This design was run with a modified .lib file in place of the original IHP SG13G2 PDK's. Gate delays, capacitances and power were changed (see the excerpt below), so these are not the results of the original IHP SG13G2. The PDK's .lef, .gds and wire RC files are unchanged.

File: config.mk
export PLATFORM = ihp-sg13g2
export DESIGN_NAME = kv_txn_scheduler
export DESIGN_NICKNAME = d
export VERILOG_FILES = /design/src/rtl/kv_txn_scheduler.sv
export SDC_FILE = /design/constraint.sdc
export NUM_CORES = 1
export LEC_CHECK = 0
export BUFFER_PORTS_ARGS = -buffer_cell sg13g2_buf_2
export CORE_MARGIN = 20
export CORE_UTILIZATION = 30
export DETAILED_ROUTE_END_ITERATION = 10
export LIB_FILES = /design/modified/sg13g2_stdcell_typ_1p20V_25C.lib
export RECOVER_POWER = 100
export SLEW_MARGIN = 5
export SYNTH_ARGS = -nofsm -noshare
export SYNTH_HDL_FRONTEND = slang
export SYNTH_SLANG_ARGS = --single-unit
export TNS_END_PERCENT = 20
File: constraint.sdc
create_clock -name clock -period 1.9 [get_ports clock]
set_input_delay 0 -clock clock [delete_from_list [all_inputs] [get_ports clock]]
set_output_delay 0 -clock clock [all_outputs]
set_load 0.005 [all_outputs]
File: src/rtl/kv_txn_scheduler.sv
// rtl/kv_txn_scheduler.sv - round-robin front end issuing one transaction at a time to the KV BRAM store
// Grants one requester, drives the store for a fixed latency, then returns the result tagged with the requester ID.
`timescale 1ns/1ps
module kv_txn_scheduler #(
  parameter int NUM_REQ       = 4,
  parameter int KEY_WIDTH     = 32,
  parameter int VALUE_WIDTH   = 32,
  parameter int STORE_LATENCY = 3,
  localparam int ID_W         = $clog2(NUM_REQ)
) (
  input  logic                           clock,
  input  logic                           reset_n,
  input  logic [NUM_REQ-1:0]             req_valid,
  output logic [NUM_REQ-1:0]             req_ready,
  input  logic [2*NUM_REQ-1:0]           req_op,
  input  logic [KEY_WIDTH*NUM_REQ-1:0]   req_key,
  input  logic [VALUE_WIDTH*NUM_REQ-1:0] req_value,
  input  logic [NUM_REQ-1:0]             req_kind,
  output logic                           ram_enable,
  output logic                           write_enable,
  output logic [1:0]                     store_signal,
  output logic [KEY_WIDTH-1:0]           store_key,
  output logic [VALUE_WIDTH-1:0]         store_transact_value,
  output logic                           store_transact_kind,
  input  logic [VALUE_WIDTH-1:0]         store_updated_value,
  input  logic [31:0]                    store_value_addr,
  output logic                           rsp_valid,
  input  logic                           rsp_ready,
  output logic [ID_W-1:0]                rsp_id,
  output logic [VALUE_WIDTH-1:0]         rsp_value,
  output logic [31:0]                    rsp_addr,
  output logic                           rsp_err,
  output logic                           busy,
  output logic [15:0]                    txn_count
);

  localparam int CNT_W = (STORE_LATENCY > 1) ? $clog2(STORE_LATENCY) : 1;

  typedef enum logic [1:0] {S_IDLE, S_ISSUE, S_WAIT, S_RESP} state_t;

  state_t                 r_state;
  state_t                 w_state_nxt;
  logic [ID_W-1:0]        r_last_grant;
  logic [CNT_W-1:0]       r_wait_cnt;
  logic [1:0]             r_store_signal;
  logic [KEY_WIDTH-1:0]   r_store_key;
  logic [VALUE_WIDTH-1:0] r_store_value;
  logic                   r_store_kind;
  logic [ID_W-1:0]        r_rsp_id;
  logic [VALUE_WIDTH-1:0] r_rsp_value;
  logic [31:0]            r_rsp_addr;
  logic                   r_rsp_err;
  logic [15:0]            r_txn_count;

  logic                   w_grant_vld;
  logic [ID_W-1:0]        w_grant_idx;
  logic [ID_W:0]          w_cand;
  logic [1:0]             w_grant_op;

  // Scan farthest-first so the nearest valid index after last_grant is the final assignment.
  always_comb begin
    w_grant_vld = 1'b0;
    w_grant_idx = '0;
    w_cand      = '0;
    for (int i = NUM_REQ; i >= 1; i--) begin
      w_cand = {1'b0, r_last_grant} + (ID_W+1)'(i);
      if (w_cand >= (ID_W+1)'(NUM_REQ)) w_cand = w_cand - (ID_W+1)'(NUM_REQ);
      if (req_valid[w_cand[ID_W-1:0]]) begin
        w_grant_vld = 1'b1;
        w_grant_idx = w_cand[ID_W-1:0];
      end
    end
  end

  assign w_grant_op = req_op[2*w_grant_idx +: 2];

  always_ff @(posedge clock or negedge reset_n) begin
    if (!reset_n) r_state <= S_IDLE;
    else          r_state <= w_state_nxt;
  end

  always_comb begin
    w_state_nxt = r_state;
    case (r_state)
      S_IDLE:  if (w_grant_vld) w_state_nxt = (w_grant_op == 2'd3) ? S_RESP : S_ISSUE;
      S_ISSUE: w_state_nxt = S_WAIT;
      S_WAIT:  if (r_wait_cnt == '0) w_state_nxt = S_RESP;
      S_RESP:  if (rsp_ready) w_state_nxt = S_IDLE;
      default: w_state_nxt = S_IDLE;
    endcase
  end

  always_comb begin
    req_ready    = '0;
    ram_enable   = 1'b0;
    write_enable = 1'b0;
    rsp_valid    = 1'b0;
    busy         = (r_state != S_IDLE);
    case (r_state)
      S_IDLE:  if (w_grant_vld) req_ready[w_grant_idx] = 1'b1;
      S_ISSUE: begin
        ram_enable   = 1'b1;
        write_enable = (r_store_signal != 2'd0);
      end
      S_WAIT:  ram_enable = 1'b1;
      S_RESP:  rsp_valid = 1'b1;
      default: ;
    endcase
  end

  always_ff @(posedge clock or negedge reset_n) begin
    if (!reset_n) begin
      r_last_grant   <= ID_W'(NUM_REQ-1);
      r_wait_cnt     <= '0;
      r_store_signal <= '0;
      r_store_key    <= '0;
      r_store_value  <= '0;
      r_store_kind   <= 1'b0;
      r_rsp_id       <= '0;
      r_rsp_value    <= '0;
      r_rsp_addr     <= '0;
      r_rsp_err      <= 1'b0;
      r_txn_count    <= '0;
    end else begin
      case (r_state)
        S_IDLE: if (w_grant_vld) begin
          r_last_grant <= w_grant_idx;
          r_rsp_id     <= w_grant_idx;
          // Illegal ops answer directly and leave the store-facing registers untouched.
          if (w_grant_op == 2'd3) begin
            r_rsp_err   <= 1'b1;
            r_rsp_value <= '0;
            r_rsp_addr  <= '0;
          end else begin
            r_store_signal <= w_grant_op;
            r_store_key    <= req_key[KEY_WIDTH*w_grant_idx +: KEY_WIDTH];
            r_store_value  <= req_value[VALUE_WIDTH*w_grant_idx +: VALUE_WIDTH];
            r_store_kind   <= req_kind[w_grant_idx];
          end
        end
        S_ISSUE: r_wait_cnt <= CNT_W'(STORE_LATENCY-1);
        S_WAIT: begin
          if (r_wait_cnt == '0) begin
            r_rsp_value <= store_updated_value;
            r_rsp_addr  <= store_value_addr;
            r_rsp_err   <= 1'b0;
          end else begin
            r_wait_cnt <= r_wait_cnt - CNT_W'(1);
          end
        end
        S_RESP: if (rsp_ready) r_txn_count <= r_txn_count + 16'd1;
        default: ;
      endcase
    end
  end

  assign store_signal         = r_store_signal;
  assign store_key            = r_store_key;
  assign store_transact_value = r_store_value;
  assign store_transact_kind  = r_store_kind;
  assign rsp_id               = r_rsp_id;
  assign rsp_value            = r_rsp_value;
  assign rsp_addr             = r_rsp_addr;
  assign rsp_err              = r_rsp_err;
  assign txn_count            = r_txn_count;

endmodule

File: ihp-sg13g2_excerpts/config.mk
# Some lines of ihp-sg13g2/config.mk
# A value set with ?= is a default, which the design's own settings replace.
export DONT_USE_CELLS += \
sg13g2_lgcp_1 \
sg13g2_sighold \
sg13g2_slgcp_1 \
sg13g2_dfrbp_2
export CORE_MARGIN ?= 17.5
export PLACE_DENSITY ?= 0.65
export MIN_ROUTING_LAYER    ?= Metal2
export MAX_ROUTING_LAYER    ?= Metal5
File: ihp-sg13g2_excerpts/tech.lef
# Some lines of ihp-sg13g2/lef/sg13g2_tech.lef
LAYER Metal2
  TYPE ROUTING ;
  DIRECTION VERTICAL ;
  PITCH 0.48 ;
  WIDTH 0.20 ;
END Metal2
LAYER Metal3
  TYPE ROUTING ;
  DIRECTION HORIZONTAL ;
  PITCH 0.42 ;
  WIDTH 0.20 ;
END Metal3
LAYER Metal4
  TYPE ROUTING ;
  DIRECTION VERTICAL ;
  PITCH 0.48 ;
  WIDTH 0.20 ;
END Metal4
LAYER Metal5
  TYPE ROUTING ;
  DIRECTION HORIZONTAL ;
  PITCH 0.42 ;
  WIDTH 0.20 ;
END Metal5
# Some lines of ihp-sg13g2/lef/sg13g2_stdcell.lef
SITE CoreSite
  CLASS CORE ;
  SIZE 0.48 BY 3.78 ;
END CoreSite
File: ihp-sg13g2_excerpts/setRC.tcl
# Some lines of ihp-sg13g2/setRC.tcl
# Resistance in kohm and capacitance in pF, per um of wire. Final timing uses extracted values instead.
set_layer_rc -layer Metal2 -resistance 2.53519E-03 -capacitance 1.69121E-04
set_layer_rc -layer Metal3 -resistance 1.54329E-03 -capacitance 1.82832E-04
set_layer_rc -layer Metal4 -resistance 6.31424E-04 -capacitance 1.66454E-04
set_layer_rc -layer Metal5 -resistance 6.84051E-04 -capacitance 8.57431E-05
set_wire_rc -signal -resistance 2.07259E-03 -capacitance 1.73072E-04
set_wire_rc -clock -resistance 2.48603E-03 -capacitance 1.44812E-04
File: ihp-sg13g2_excerpts/modified/cells.lib
/* modified .lib (not the original values) */
/* Excerpt of the modified library that the flow read. Cells: for some kinds of gate, the type with
   the most total area after synthesis of run 1. It also covers part of the worst setup path after
   layout of run 1. Delay tables are given for some arcs of that path, cut to the rows and columns
   near its slews and loads. The other tables are samples, cut to their first index points.
   Everything else is left out. */
/* /design/modified/sg13g2_stdcell_typ_1p20V_25C.lib (modified) */
library (sg13g2_stdcell_typ_1p20V_25C) {
  delay_model : table_lookup;
  capacitive_load_unit (1,pf);
  leakage_power_unit : "1pW";
  time_unit : "1ns";
  voltage_unit : "1V";
  input_threshold_pct_fall : 50;
  input_threshold_pct_rise : 50;
  nom_voltage : 1.2;
  output_threshold_pct_fall : 50;
  output_threshold_pct_rise : 50;
  slew_lower_threshold_pct_fall : 20;
  slew_lower_threshold_pct_rise : 20;
  slew_upper_threshold_pct_fall : 80;
  slew_upper_threshold_pct_rise : 80;
  power_lut_template (POWER_7x7ds1) {
    variable_1 : input_transition_time;
    variable_2 : total_output_net_capacitance;
  }
  lu_table_template (TIMING_DELAY_7x7ds1) {
    variable_1 : input_net_transition;
    variable_2 : total_output_net_capacitance;
  }
  power_lut_template (passive_POWER_7x1ds1) {
    variable_1 : input_transition_time;
  }
  cell (sg13g2_a21oi_1) {
    area : 9.072;
    cell_leakage_power : 123.635;
    pin (Y) {
      direction : "output";
      function : "!((A1*A2)+B1)";
      timing () {
        related_pin : "A2";
        timing_sense : negative_unate;
        timing_type : combinational;
        cell_fall (TIMING_DELAY_7x7ds1) {
          index_1 ("0.0186, 0.0966, 0.174");
          index_2 ("0.001, 0.0234");
          values ( \
            "0.0371674, 0.117507", \
            "0.0616464, 0.149246", \
            "0.0777375, 0.176735" \
          );
        }
      }
    }
    pin (A1) {
      direction : "input";
      capacitance : 0.00337559;
      rise_capacitance : 0.00334423;
      fall_capacitance : 0.00340695;
    }
    pin (A2) {
      direction : "input";
      capacitance : 0.00341543;
      rise_capacitance : 0.00346732;
      fall_capacitance : 0.00336354;
    }
    pin (B1) {
      direction : "input";
      capacitance : 0.00322368;
      rise_capacitance : 0.00330266;
      fall_capacitance : 0.00314472;
    }
  }
  cell (sg13g2_and2_1) {
    area : 9.072;
    cell_leakage_power : 185.774;
    pin (X) {
      direction : "output";
      function : "(A*B)";
      timing () {
        related_pin : "A";
        timing_sense : positive_unate;
        timing_type : combinational;
        cell_rise (TIMING_DELAY_7x7ds1) {
          index_1 ("0.0186, 0.0966, 0.174");
          index_2 ("0.001, 0.0234");
          values ( \
            "0.0623196, 0.126977", \
            "0.092578, 0.15815", \
            "0.112434, 0.178783" \
          );
        }
      }
    }
    pin (A) {
      direction : "input";
      capacitance : 0.00254256;
      rise_capacitance : 0.00254437;
      fall_capacitance : 0.00254074;
    }
    pin (B) {
      direction : "input";
      capacitance : 0.00253612;
      rise_capacitance : 0.0025895;
      fall_capacitance : 0.00248274;
    }
  }
  cell (sg13g2_buf_1) {
    area : 7.2576;
    pin (X) {
      direction : "output";
      function : "A";
      timing () {
        related_pin : "A";
        timing_sense : positive_unate;
        timing_type : combinational;
        cell_rise (TIMING_DELAY_7x7ds1) {
          index_1 ("0.174, 0.3294, 0.6408");
          index_2 ("0.0648, 0.108");
          values ( \
            "0.208984, 0.29671", \
            "0.231992, 0.319615", \
            "0.265455, 0.352753" \
          );
        }
      }
    }
    pin (A) {
      direction : "input";
      capacitance : 0.0026029;
      rise_capacitance : 0.00263664;
      fall_capacitance : 0.00256916;
    }
  }
  cell (sg13g2_buf_8) {
    area : 23.5872;
    cell_leakage_power : 893.57;
    pin (X) {
      direction : "output";
      function : "A";
    }
    pin (A) {
      direction : "input";
      capacitance : 0.00985065;
      rise_capacitance : 0.0100152;
      fall_capacitance : 0.00968613;
    }
  }
  cell (sg13g2_dfrbpq_1) {
    area : 48.9888;
    cell_leakage_power : 847.457;
    pin (Q) {
      direction : "output";
      function : "IQ";
      timing () {
        related_pin : "CLK";
        timing_sense : non_unate;
        timing_type : rising_edge;
        cell_rise (TIMING_DELAY_7x7ds1) {
          index_1 ("0.0186, 0.0966");
          index_2 ("0.001, 0.0234");
          values ( \
            "0.118797, 0.168383", \
            "0.147351, 0.197374" \
          );
        }
      }
    }
    pin (CLK) {
      direction : "input";
      capacitance : 0.00235423;
      rise_capacitance : 0.00252395;
      fall_capacitance : 0.00215622;
      internal_power () {
        rise_power (passive_POWER_7x1ds1) {
          index_1 ("0.0186, 0.0966, 0.174");
          values ( \
            "0.0186691, 0.0180162, 0.0180609" \
          );
        }
      }
    }
    pin (D) {
      direction : "input";
      capacitance : 0.00120668;
      rise_capacitance : 0.0011981;
      fall_capacitance : 0.00121526;
    }
    pin (RESET_B) {
      direction : "input";
      capacitance : 0.00432366;
      rise_capacitance : 0.0043321;
      fall_capacitance : 0.00431662;
    }
    ff (IQ,IQN) {
      clear : "RESET_B'";
      clocked_on : "CLK";
      next_state : "D";
    }
  }
  cell (sg13g2_inv_1) {
    area : 5.4432;
    cell_leakage_power : 73.0837;
    pin (Y) {
      direction : "output";
      function : "!(A)";
      timing () {
        related_pin : "A";
        timing_sense : negative_unate;
        timing_type : combinational;
        cell_rise (TIMING_DELAY_7x7ds1) {
          index_1 ("0.0186, 0.0966");
          index_2 ("0.001, 0.0234, 0.039");
          values ( \
            "0.0252946, 0.104423, 0.157609", \
            "0.0489951, 0.156676, 0.211981" \
          );
        }
      }
    }
    pin (A) {
      direction : "input";
      capacitance : 0.00249468;
      rise_capacitance : 0.0025397;
      fall_capacitance : 0.00244967;
    }
  }
  cell (sg13g2_mux2_1) {
    area : 18.144;
    pin (X) {
      direction : "output";
      function : "(!S*A0)+(S*A1)";
      timing () {
        related_pin : "A1";
        timing_sense : positive_unate;
        timing_type : combinational;
        cell_fall (TIMING_DELAY_7x7ds1) {
          index_1 ("0.0186, 0.0966");
          index_2 ("0.001, 0.0234");
          values ( \
            "0.0969935, 0.171768", \
            "0.128675, 0.204437" \
          );
        }
      }
    }
    pin (A0) {
      direction : "input";
      capacitance : 0.00239127;
      rise_capacitance : 0.00242779;
      fall_capacitance : 0.00235475;
    }
    pin (A1) {
      direction : "input";
      capacitance : 0.00248076;
      rise_capacitance : 0.00251713;
      fall_capacitance : 0.0024444;
    }
    pin (S) {
      direction : "input";
      capacitance : 0.00434327;
      rise_capacitance : 0.00438307;
      fall_capacitance : 0.00430347;
    }
  }
  cell (sg13g2_mux4_1) {
    area : 38.1024;
    cell_leakage_power : 530.072;
    pin (X) {
      direction : "output";
      function : "(A0*(!S0*!S1))+(A1*(S0*!S1))+(A2*(!S0*S1))+(A3*(S0*S1))";
      internal_power () {
        related_pin : "S1";
        rise_power (POWER_7x7ds1) {
          index_1 ("0.0186, 0.0966");
          index_2 ("0.001, 0.0234");
          values ( \
            "0.00855194, 0.00889602", \
            "0.00888935, 0.00930611" \
          );
        }
      }
    }
    pin (A0) {
      direction : "input";
      capacitance : 0.00239286;
      rise_capacitance : 0.00243026;
      fall_capacitance : 0.00235547;
    }
    pin (A1) {
      direction : "input";
      capacitance : 0.00237338;
      rise_capacitance : 0.00240847;
      fall_capacitance : 0.00233829;
    }
    pin (A2) {
      direction : "input";
      capacitance : 0.0023917;
      rise_capacitance : 0.00242761;
      fall_capacitance : 0.0023558;
    }
    pin (A3) {
      direction : "input";
      capacitance : 0.00244482;
      rise_capacitance : 0.00247972;
      fall_capacitance : 0.00240991;
    }
    pin (S0) {
      direction : "input";
      capacitance : 0.00709395;
      rise_capacitance : 0.00845437;
      fall_capacitance : 0.00573353;
    }
    pin (S1) {
      direction : "input";
      capacitance : 0.00431552;
      rise_capacitance : 0.00436304;
      fall_capacitance : 0.00426801;
    }
  }
  cell (sg13g2_nand2_1) {
    area : 7.2576;
    cell_leakage_power : 105.619;
    pin (Y) {
      direction : "output";
      function : "!(A*B)";
      internal_power () {
        related_pin : "B";
        rise_power (POWER_7x7ds1) {
          index_1 ("0.0186, 0.0966");
          index_2 ("0.001, 0.0234");
          values ( \
            "0.00337594, 0.00363128", \
            "0.00311193, 0.00339569" \
          );
        }
      }
    }
    pin (A) {
      direction : "input";
      capacitance : 0.00227988;
      rise_capacitance : 0.00231284;
      fall_capacitance : 0.00224693;
    }
    pin (B) {
      direction : "input";
      capacitance : 0.00235271;
      rise_capacitance : 0.00244586;
      fall_capacitance : 0.00225956;
    }
  }
  cell (sg13g2_nand2b_1) {
    area : 9.072;
    pin (Y) {
      direction : "output";
      function : "!(!A_N*B)";
      timing () {
        related_pin : "A_N";
        timing_sense : positive_unate;
        timing_type : combinational;
        cell_rise (TIMING_DELAY_7x7ds1) {
          index_1 ("0.0186, 0.0966, 0.174");
          index_2 ("0.001, 0.0234");
          values ( \
            "0.0395883, 0.0893479", \
            "0.0649352, 0.115129", \
            "0.080921, 0.131573" \
          );
        }
      }
    }
    pin (A_N) {
      direction : "input";
      capacitance : 0.00177132;
      rise_capacitance : 0.00179496;
      fall_capacitance : 0.00174769;
    }
    pin (B) {
      direction : "input";
      capacitance : 0.00239004;
      rise_capacitance : 0.00248353;
      fall_capacitance : 0.00229656;
    }
  }
  cell (sg13g2_nor2_1) {
    area : 7.2576;
    cell_leakage_power : 119.41;
    pin (Y) {
      direction : "output";
      function : "!(A+B)";
      timing () {
        related_pin : "A";
        timing_sense : negative_unate;
        timing_type : combinational;
        cell_rise (TIMING_DELAY_7x7ds1) {
          index_1 ("0.0186, 0.0966");
          index_2 ("0.001, 0.0234");
          values ( \
            "0.029783, 0.122771", \
            "0.0465835, 0.144868" \
          );
        }
      }
    }
    pin (A) {
      direction : "input";
      capacitance : 0.00304068;
      rise_capacitance : 0.00301218;
      fall_capacitance : 0.00306918;
    }
    pin (B) {
      direction : "input";
      capacitance : 0.00291906;
      rise_capacitance : 0.00299277;
      fall_capacitance : 0.00284534;
    }
  }
  cell (sg13g2_o21ai_1) {
    area : 9.072;
    cell_leakage_power : 178.562;
    pin (Y) {
      direction : "output";
      function : "!((A1+A2)*B1)";
      timing () {
        related_pin : "A2";
        timing_sense : negative_unate;
        timing_type : combinational;
        cell_rise (TIMING_DELAY_7x7ds1) {
          index_1 ("0.0186, 0.0966, 0.174");
          index_2 ("0.0234, 0.039");
          values ( \
            "0.220691, 0.330211", \
            "0.257032, 0.36691", \
            "0.292531, 0.402856" \
          );
        }
      }
    }
    pin (A1) {
      direction : "input";
      capacitance : 0.00384357;
      rise_capacitance : 0.00394917;
      fall_capacitance : 0.00373797;
    }
    pin (A2) {
      direction : "input";
      capacitance : 0.00380828;
      rise_capacitance : 0.0040214;
      fall_capacitance : 0.00359517;
    }
    pin (B1) {
      direction : "input";
      capacitance : 0.00365898;
      rise_capacitance : 0.00376157;
      fall_capacitance : 0.00355639;
    }
  }
  cell (sg13g2_or2_1) {
    area : 9.072;
    cell_leakage_power : 111.448;
    pin (X) {
      direction : "output";
      function : "(A+B)";
      timing () {
        related_pin : "A";
        timing_sense : positive_unate;
        timing_type : combinational;
        cell_rise (TIMING_DELAY_7x7ds1) {
          index_1 ("0.0186, 0.0966, 0.174");
          index_2 ("0.001, 0.0234");
          values ( \
            "0.065949, 0.143139", \
            "0.109431, 0.187233", \
            "0.137471, 0.216291" \
          );
        }
      }
    }
    pin (A) {
      direction : "input";
      capacitance : 0.00239469;
      rise_capacitance : 0.00238552;
      fall_capacitance : 0.00240384;
    }
    pin (B) {
      direction : "input";
      capacitance : 0.00222821;
      rise_capacitance : 0.00227849;
      fall_capacitance : 0.00217791;
    }
  }
  cell (sg13g2_xnor2_1) {
    area : 14.5152;
    cell_leakage_power : 225.93;
    pin (Y) {
      direction : "output";
      function : "!(A^B)";
      timing () {
        related_pin : "A";
        timing_sense : non_unate;
        timing_type : combinational;
        cell_rise (TIMING_DELAY_7x7ds1) {
          index_1 ("0.0186, 0.0966, 0.174");
          index_2 ("0.001, 0.0234");
          values ( \
            "0.0375333, 0.128626", \
            "0.0565371, 0.150822", \
            "0.0683426, 0.169993" \
          );
        }
      }
    }
    pin (A) {
      direction : "input";
      capacitance : 0.00601532;
      rise_capacitance : 0.00605083;
      fall_capacitance : 0.0059798;
    }
    pin (B) {
      direction : "input";
      capacitance : 0.00544449;
      rise_capacitance : 0.00546728;
      fall_capacitance : 0.0054217;
    }
  }
}
# results with the modified .lib
# Cells and area after synthesis of run 1, for the excerpt's cell types
[synth_cells_by_type]
columns = ["lib_cell", "count", "total_area_um2"]
rows = [
  ["dfrbpq_1", 156, 7642.3],
  ["mux4_1", 67, 2552.9],
  ["mux2_1", 67, 1215.6],
  ["nand2_1", 139, 1008.8],
  ["o21ai_1", 71, 644.1],
  ["buf_8", 12, 283.0],
  ["buf_1", 32, 232.2],
  ["xnor2_1", 11, 159.7],
  ["inv_1", 14, 76.2],
  ["a21oi_1", 6, 54.4],
  ["and2_1", 5, 45.4],
  ["nor2_1", 6, 43.5],
  ["nand2b_1", 4, 36.3],
  ["or2_1", 2, 18.1],
  ["types not in the excerpt (15)", 37, 440.8],
  ["all cells", 629, 14453.4],
]

# Cell delays on the worst setup path of the routed design of run 1
# Loads are pin plus wire capacitance. Wire resistance can move a delay away from a plain table lookup.
[layout_path_start]
kind = "reg2reg"
launch_clk_at_ns = 0.2601
[layout_arcs]
columns = ["lib_cell", "arc", "edges", "input_wire_delay_ns", "input_slew_ns", "load_pF", "cell_delay_ns", "t_out_ns"]
rows = [
  ["dfrbpq_1", "CLK->Q", "rise->rise", 0.0000, 0.0180, 0.0176, 0.1551, 0.4153],
  ["nand2b_1", "A_N->Y", "rise->rise", 0.0001, 0.0601, 0.0090, 0.0709, 0.4862],
  ["a21oi_1", "A2->Y", "rise->fall", 0.0000, 0.0377, 0.0044, 0.0555, 0.5418],
  ["o21ai_1", "A2->Y", "fall->rise", 0.0000, 0.0407, 0.0244, 0.2380, 0.7798],
  ["buf_1", "A->X", "rise->rise", 0.0001, 0.2704, 0.0697, 0.2318, 1.0117],
  ["buf_1", "A->X", "rise->rise", 0.0029, 0.2100, 0.0797, 0.2431, 1.2577],
  ["buf_1", "A->X", "rise->rise", 0.0026, 0.2395, 0.0823, 0.2537, 1.5140],
  ["mux4_1", "S0->X", "rise->fall", 0.0005, 0.2468, 0.0055, 0.2934, 1.8079],
  ["mux2_1", "A1->X", "fall->fall", 0.0001, 0.0484, 0.0020, 0.1125, 1.9205],
]
[layout_path_end]
arrival_ns = 1.9205
required_ns = 2.0779
path_slack_ns = 0.1574

# results with the modified .lib
==> impl_results.md, run 1 <==
* Status: finished, violations left
* Failing checks: max-fanout violations
* CTS H-tree depth at 5
* Avg Inst Size Synth at 22.98 µm²
* Fillers at 2741
* Share of cells above drive strength 1 at 29.84%
* CTS clk-pin slew, worst paths at 0.02 ns
* Tot GR Track Use at 9.363%
* Final Max Tran Viols at 0
* Complex-gate fraction of the synthesized area at 5.171%
* Skew final at 0.02595 ns
* Max_slew headroom at 83.14%
* Synthesized flop and latch total at 156
* CTS Sinks at 156
* TNS Setup at 0 ns
* Largest net degree at the start of global routing at 17
* Initial antenna violation count at 0
* Total number of vias at 7526
* WL per Instance at 37.80 µm
* Placement Cell Area at 0.01918 mm²
* Die area at 0.06734 mm²
* Cells after DPL at 1174
* DRT iter0 DRCs at 286
* Crit path capture type: flop
* Yosys Warn Count at 1
* Main combinational cell family by area after synthesis: multiplexers
* Distinct cells, synth at 29
* Worst vdd ir at 9883 µV
* Min Tclk post-route at 1.743 ns
* Core ar. at 0.04716 mm²
* CTS resizes at 0
* Hold_buf cts at 66
* Crit path DAT at 1.92 ns
* Pre-Repair DR Iteration Count at 4
* Static Leak at 2214 nW
* Root Buffer: buf_8
* IO buf count at 496
* Worst skew pair latency at 0.28 ns
* Gr busiest metal: Metal2
* Max FO, Critical Path at 8
* Vias in the first global route at 8211
* Area of the mapped netlist at 0.01445 mm²
* Grt ovf at 0
* Post-DP HPWL at 40070 µm
* Fin area at 0.02164 mm²
* Final nets at 1644
* Final setup viols at 0
* Yosys top cell by area: dfrbpq_1
* CTS Buf Count at 49
* Drt drc at 0
* Critical Path RT at 2.08 ns
* Width of the die at 259.5 µm
* Post-Layout Cell Count at 1307
* Post-route ant nets at 0
* CTS max path bufs at 3
* Max-fanout violation count at 1
* Critical path class: reg2reg
* Period utilisation layout at 91.72%
* Tap cells at 0
* Sequential share of the synthesized area at 52.87%
* Worst min-delay path category: in2reg
* Boundary pin count at 497
* Simple-Gate Fraction of Synth Area at 9.779%
* Diodes inserted at 0
* Top post-synthesis cells by area: dfrbpq_1, mux4_1, mux2_1
* Fin. Hold Viols at 0
* Site row count at 57
* Post-CTS Setup Repair Bufs at 0
* Metal2 usage at 20.28%
* XOR/XNOR Fraction of Synth Area at 1.707%
* Crit-path slowest cell: mux4_1
* Power density over the cells at 989.7 mW/mm²
* CP peak stage delay at 0.29 ns
* RSZ-0062 raised after global routing: no
* Starting Density at 30.65%
* Achievable Freq at 0.5739 GHz
* Worst path top cell family by delay: buffers and inverters
* Post-synthesis mux area share at 26.07%
* Cells along the critical path: nand2b_1, a21oi_1, o21ai_1, buf_1, buf_1, buf_1, mux4_1, mux2_1
* Area grow syn2layout at 49.71%
* Worst-margin pin slew at 0.4228 ns
* WL final at 49410 µm
* Synth top area share at 52.87%
* Routability cong. at 0.6783
* Buffers & Inverters on Critical Path at 3
* Worst Setup Start Kind: flop
* Main synth FF type: dfrbpq_1
* CTS tree: built
* Syn Nets at 968
* Metal3 usage at 17.12%
* Metal4 usage at 0.3191%
* Crit path top cell by count: buf_1
* First-pass GRT wire length at 69080 µm
* Fin Hold WS at 0.04209 ns
* Most frequent cells in the layout: buf_2, buf_1, dfrbpq_1
* Die height at 259.5 µm
* Vias per inst at 5.758
* Commonest non-fill, non-tap cell in the layout: buf_2
* Final core occ at 45.88%
* Max-Cap Viols at 0
* Mapped Cells at 629
-- report_power, final --
group / internal [W] / switching [W]
Combinational: 0.00338 / 0.00243
Sequential: 0.0111 / 0.000518
Clock: 0.00288 / 0.00113
Total: 0.0173 / 0.00407
-- per-layer routing --
layer | up-vias | wire (µm)
Metal2 | 3551 | 22720
Metal3 | 161 | 25220
Metal1 | 3812 | -
Metal5 | - | 6
Metal4 | 2 | 1467
-- sequential cells by signal, indices dropped and copies added (netlist names) --
signal / cells
r_state: 2
txn_count: 16
r_last_grant: 2
store_signal: 2
rsp_err: 1
store_transact_value: 32
r_wait_cnt: 2
rsp_addr: 32
rsp_id: 2
store_transact_kind: 1
store_key: 32
rsp_value: 32
-- worst paths after layout --
kind,startpoint,endpoint,slack (ns),cells after the start
worst min-delay path,req_key[96],store_key[0],0.04,3
min in group asynchronous,reset_n,rsp_addr[3],0.31,3
worst max-delay path,r_last_grant[1],store_transact_value[14],0.16,8
worst min register to register,txn_count[4],txn_count[4],0.21,1
worst max register to register,r_last_grant[1],store_transact_value[14],0.16,8
max in group asynchronous,reset_n,store_key[13],1.07,6
-- tightest hold or removal path, delay by kind of cell --
kind | cells | cell delay (ns)
buffers and inverters | 1 | 0.04
multiplexers | 2 | 0.22
-- cell usage after synthesis (all sizes together), types with 3 or more instances --
| master | number |
|---|---|
| dfrbpq | 156 |
| nand2 | 139 |
| o21ai | 71 |
| mux2 | 67 |
| mux4 | 67 |
| buf | 47 |
| inv | 14 |
| xnor2 | 11 |
| a21oi | 7 |
| nand3 | 7 |
| nor2 | 6 |
| xor2 | 6 |
| and2 | 5 |
| nand2b | 4 |
| nor3 | 4 |
| and3 | 3 |
| nand4 | 3 |
| nor2b | 3 |
-- cells by family (layout without fill, tap and decap cells) --
group	after synthesis	count (layout)
AOI/OAI and AO/OA	81	81
xor gates and xnor gates	17	17
buffers and inverters	61	739
DFF	156	156
muxes	134	134
and+or+nand+nor	180	180
-- final cells by class --
cell class	instances	area, µm²	share of cell area (%)
clock buffers	49	1504	6.951
multi-input cells	412	6165	28.49
clock inverters	4	21.77	0.1006
inverters	14	76.20	0.3522
repair buffers	672	6229	28.79
flip-flops and latches	156	7642	35.32
-- metrics by stage --
| step | setup slack, ns | total power [W] |
|---|---|---|
| 2_1_floorplan | 0.6896 | 0.01518 |
| 3_3_place_gp | 0.1928 | 0.01760 |
| 3_5_place_dp | 0.1557 | 0.01770 |
| 4_1_cts | 0.1758 | 0.02184 |
| 5_1_grt | 0.02072 | 0.02223 |
| 6_report | 0.1574 | 0.02142 |
Power figures use the tool's default switching activity.
==> run 2: changes to the inputs <==
==> constraint.sdc (replaced) <==
create_clock -name clock -period 1.9 [get_ports clock]
set_input_delay 0 -clock clock [delete_from_list [all_inputs] [get_ports clock]]
set_output_delay 0 -clock clock [all_outputs]
set_load 0.05 [all_outputs]
# results with the modified .lib
==> impl_results.md, run 2 (same netlist as run 1, synthesis figures left out) <==
* Pre-Repair DR Iteration Count at 4
* Max-fanout violation count at 1
* Critical path class: reg2reg
* Final Max Tran Viols at 0
* Max FO, Critical Path at 8
* Register share of total power at 48.9%
* Largest net degree at the start of global routing at 17
* Diodes inserted at 0
* Area grow syn2layout at 48.84%
* Critical Path RT at 2.07 ns
* Sw power at 0.006402 W
* CTS H-tree depth at 5
* Path depth of the worst reg2reg path at 8
* First-pass GRT wire length at 69030 µm
* Grt ovf at 0
* Worst Hold Depth at 3
* Flop-to-flop setup slack at 0.15 ns
* Fin area at 0.02151 mm²
* Power density over the cells at 1104 mW/mm²
* Achievable Freq at 0.5723 GHz
* Post-route ant nets at 0
* Drt drc at 0
* Metal2 usage at 20.39%
* CTS Sinks at 156
* Period utilisation layout at 91.96%
* Max_slew headroom at 81.06%
* Static Leak at 2221 nW
* Most frequent cells in the layout: buf_2, buf_1, dfrbpq_1
* Status: finished, violations left
* CTS max path bufs at 3
* Worst Setup Start Kind: flop
* Total number of vias at 7457
* Width of the die at 259.5 µm
* Crit path DAT at 1.92 ns
* Tot GR Track Use at 9.340%
* Failing checks: max-fanout violations
* Pre-CTS setup slack at 0.1603 ns
* Metal4 usage at 0%
* Clock Power Share at 16.9%
* DRT iter0 DRCs at 355
* Fin. Hold Viols at 0
* WL final at 49060 µm
* Max-Cap Viols at 0
* Post-DP HPWL at 40090 µm
* Worst min-delay path category: in2reg
* Worst-margin pin slew at 0.4750 ns
* CTS Buf Count at 49
* Core ar. at 0.04716 mm²
* Metal3 usage at 17.21%
* Skew final at 0.02078 ns
* Crit Reg-Reg Endpoint: store_key[9]
* Tap cells at 0
* Sequential cell area at 0.007642 mm²
* Boundary pin count at 497
* Site row count at 57
* Fillers at 2765
* Gr busiest metal: Metal2
* WL per Instance at 37.77 µm
* Min Tclk post-route at 1.747 ns
* Power share of the combinational group at 34.2%
* Routability cong. at 0.6783
* Crit path capture type: flop
* Worst Hold End: store_transact_value[22]
* Commonest non-fill, non-tap cell in the layout: buf_2
* PnR worst setup slack at 0.1527 ns
* Vias per inst at 5.741
* Die area at 0.06734 mm²
* Final core occ at 45.62%
* Vias in the first global route at 8185
* TNS Setup at 0 ns
* Placement Cell Area at 0.01918 mm²
* Final setup viols at 0
* RSZ-0062 raised after global routing: no
* Final nets at 1636
* Multi-input gate area at 0.006165 mm²
* Internal at 0.01735 W
* Worst skew pair latency at 0.28 ns
* Hold Startpoint: req_value[118]
* Net Sw Frac at 26.96%
* Starting Density at 30.65%
* CTS tree: built
* IO buf count at 496
* Share of cells above drive strength 1 at 30.02%
* Worst vdd ir at 20800 µV
* CTS resizes at 0
* Initial antenna violation count at 0
* Die height at 259.5 µm
* FF-to-FF Start: r_last_grant[1]
* CTS clk-pin slew, worst paths at 0.02 ns
* Root Buffer: buf_8
[run 2: cell count changes in the layout (fill, tap and decap cells not counted)]
cell,previous run,this run
buf_1,251,252
buf_8,33,34
dlygate4sd3_1,81,72
buf_2,340,339
[run 2: area by class of cell]
class                   instances  share of cell area, %
clock inverters                 4                 0.1012
repair buffers                664                  28.37
multi-input cells             412                  28.66
flip-flops and latches        156                  35.52
clock buffers                  49                  6.992
inverters                      14                 0.3542
[run 2: how the worst max path moves through the flow]
| stage | startpoint | endpoint | slack [ns] | cells after the start |
|---|---|---|---|---|
| after floorplan | r_last_grant[1] | store_key[0] | 0.69 | 10 |
| after global placement | r_last_grant[1] | store_key[16] | 0.19 | 8 |
| after detailed placement | r_last_grant[1] | store_key[9] | 0.16 | 8 |
| after CTS | r_last_grant[1] | store_transact_value[11] | 0.15 | 8 |
| after global routing | r_last_grant[1] | store_key[17] | 0.02 | 8 |
| final | r_last_grant[1] | store_key[9] | 0.15 | 8 |
[run 2: timing repair]
action,in CTS,in global routing
endpoints found under the hold margin,76,3
setup buffers,0,0
hold buffers,66,6
[run 2: critical path: stages, from the launching register on]
cell      delay (ns)
dfrbpq_1        0.15
nand2b_1        0.07
a21oi_1         0.06
o21ai_1         0.26
buf_1           0.23
buf_1           0.23
buf_1           0.24
mux4_1          0.29
mux2_1          0.11
[run 2: routing by layer]
metal   wire length, µm  vias up
Metal4              655        0
Metal1                -     3791
Metal3            25230      111
Metal5                0        -
Metal2            23180     3555
[run 2: power by group through the flow]
stage / sequential [W] / clock (W) / combinational, W
after floorplan: 0.0138 / 0 / 0.00371
after global placement: 0.0117 / 0 / 0.00831
after detailed placement: 0.0117 / 0 / 0.00842
after CTS: 0.0117 / 0.00407 / 0.00849
after global routing: 0.0117 / 0.00424 / 0.00856
final: 0.0116 / 0.00402 / 0.00812
[run 2: metrics by stage]
step	hold WS, ns	power (W)	cells
6_report	0.04046	0.02375	1299
5_1_grt	0.01589	0.02454	1299
4_1_cts	0.007433	0.02422	1293
3_5_place_dp	0.1299	0.02008	1174
3_3_place_gp	0.1268	0.01997	1173
2_1_floorplan	0.07215	0.01750	629
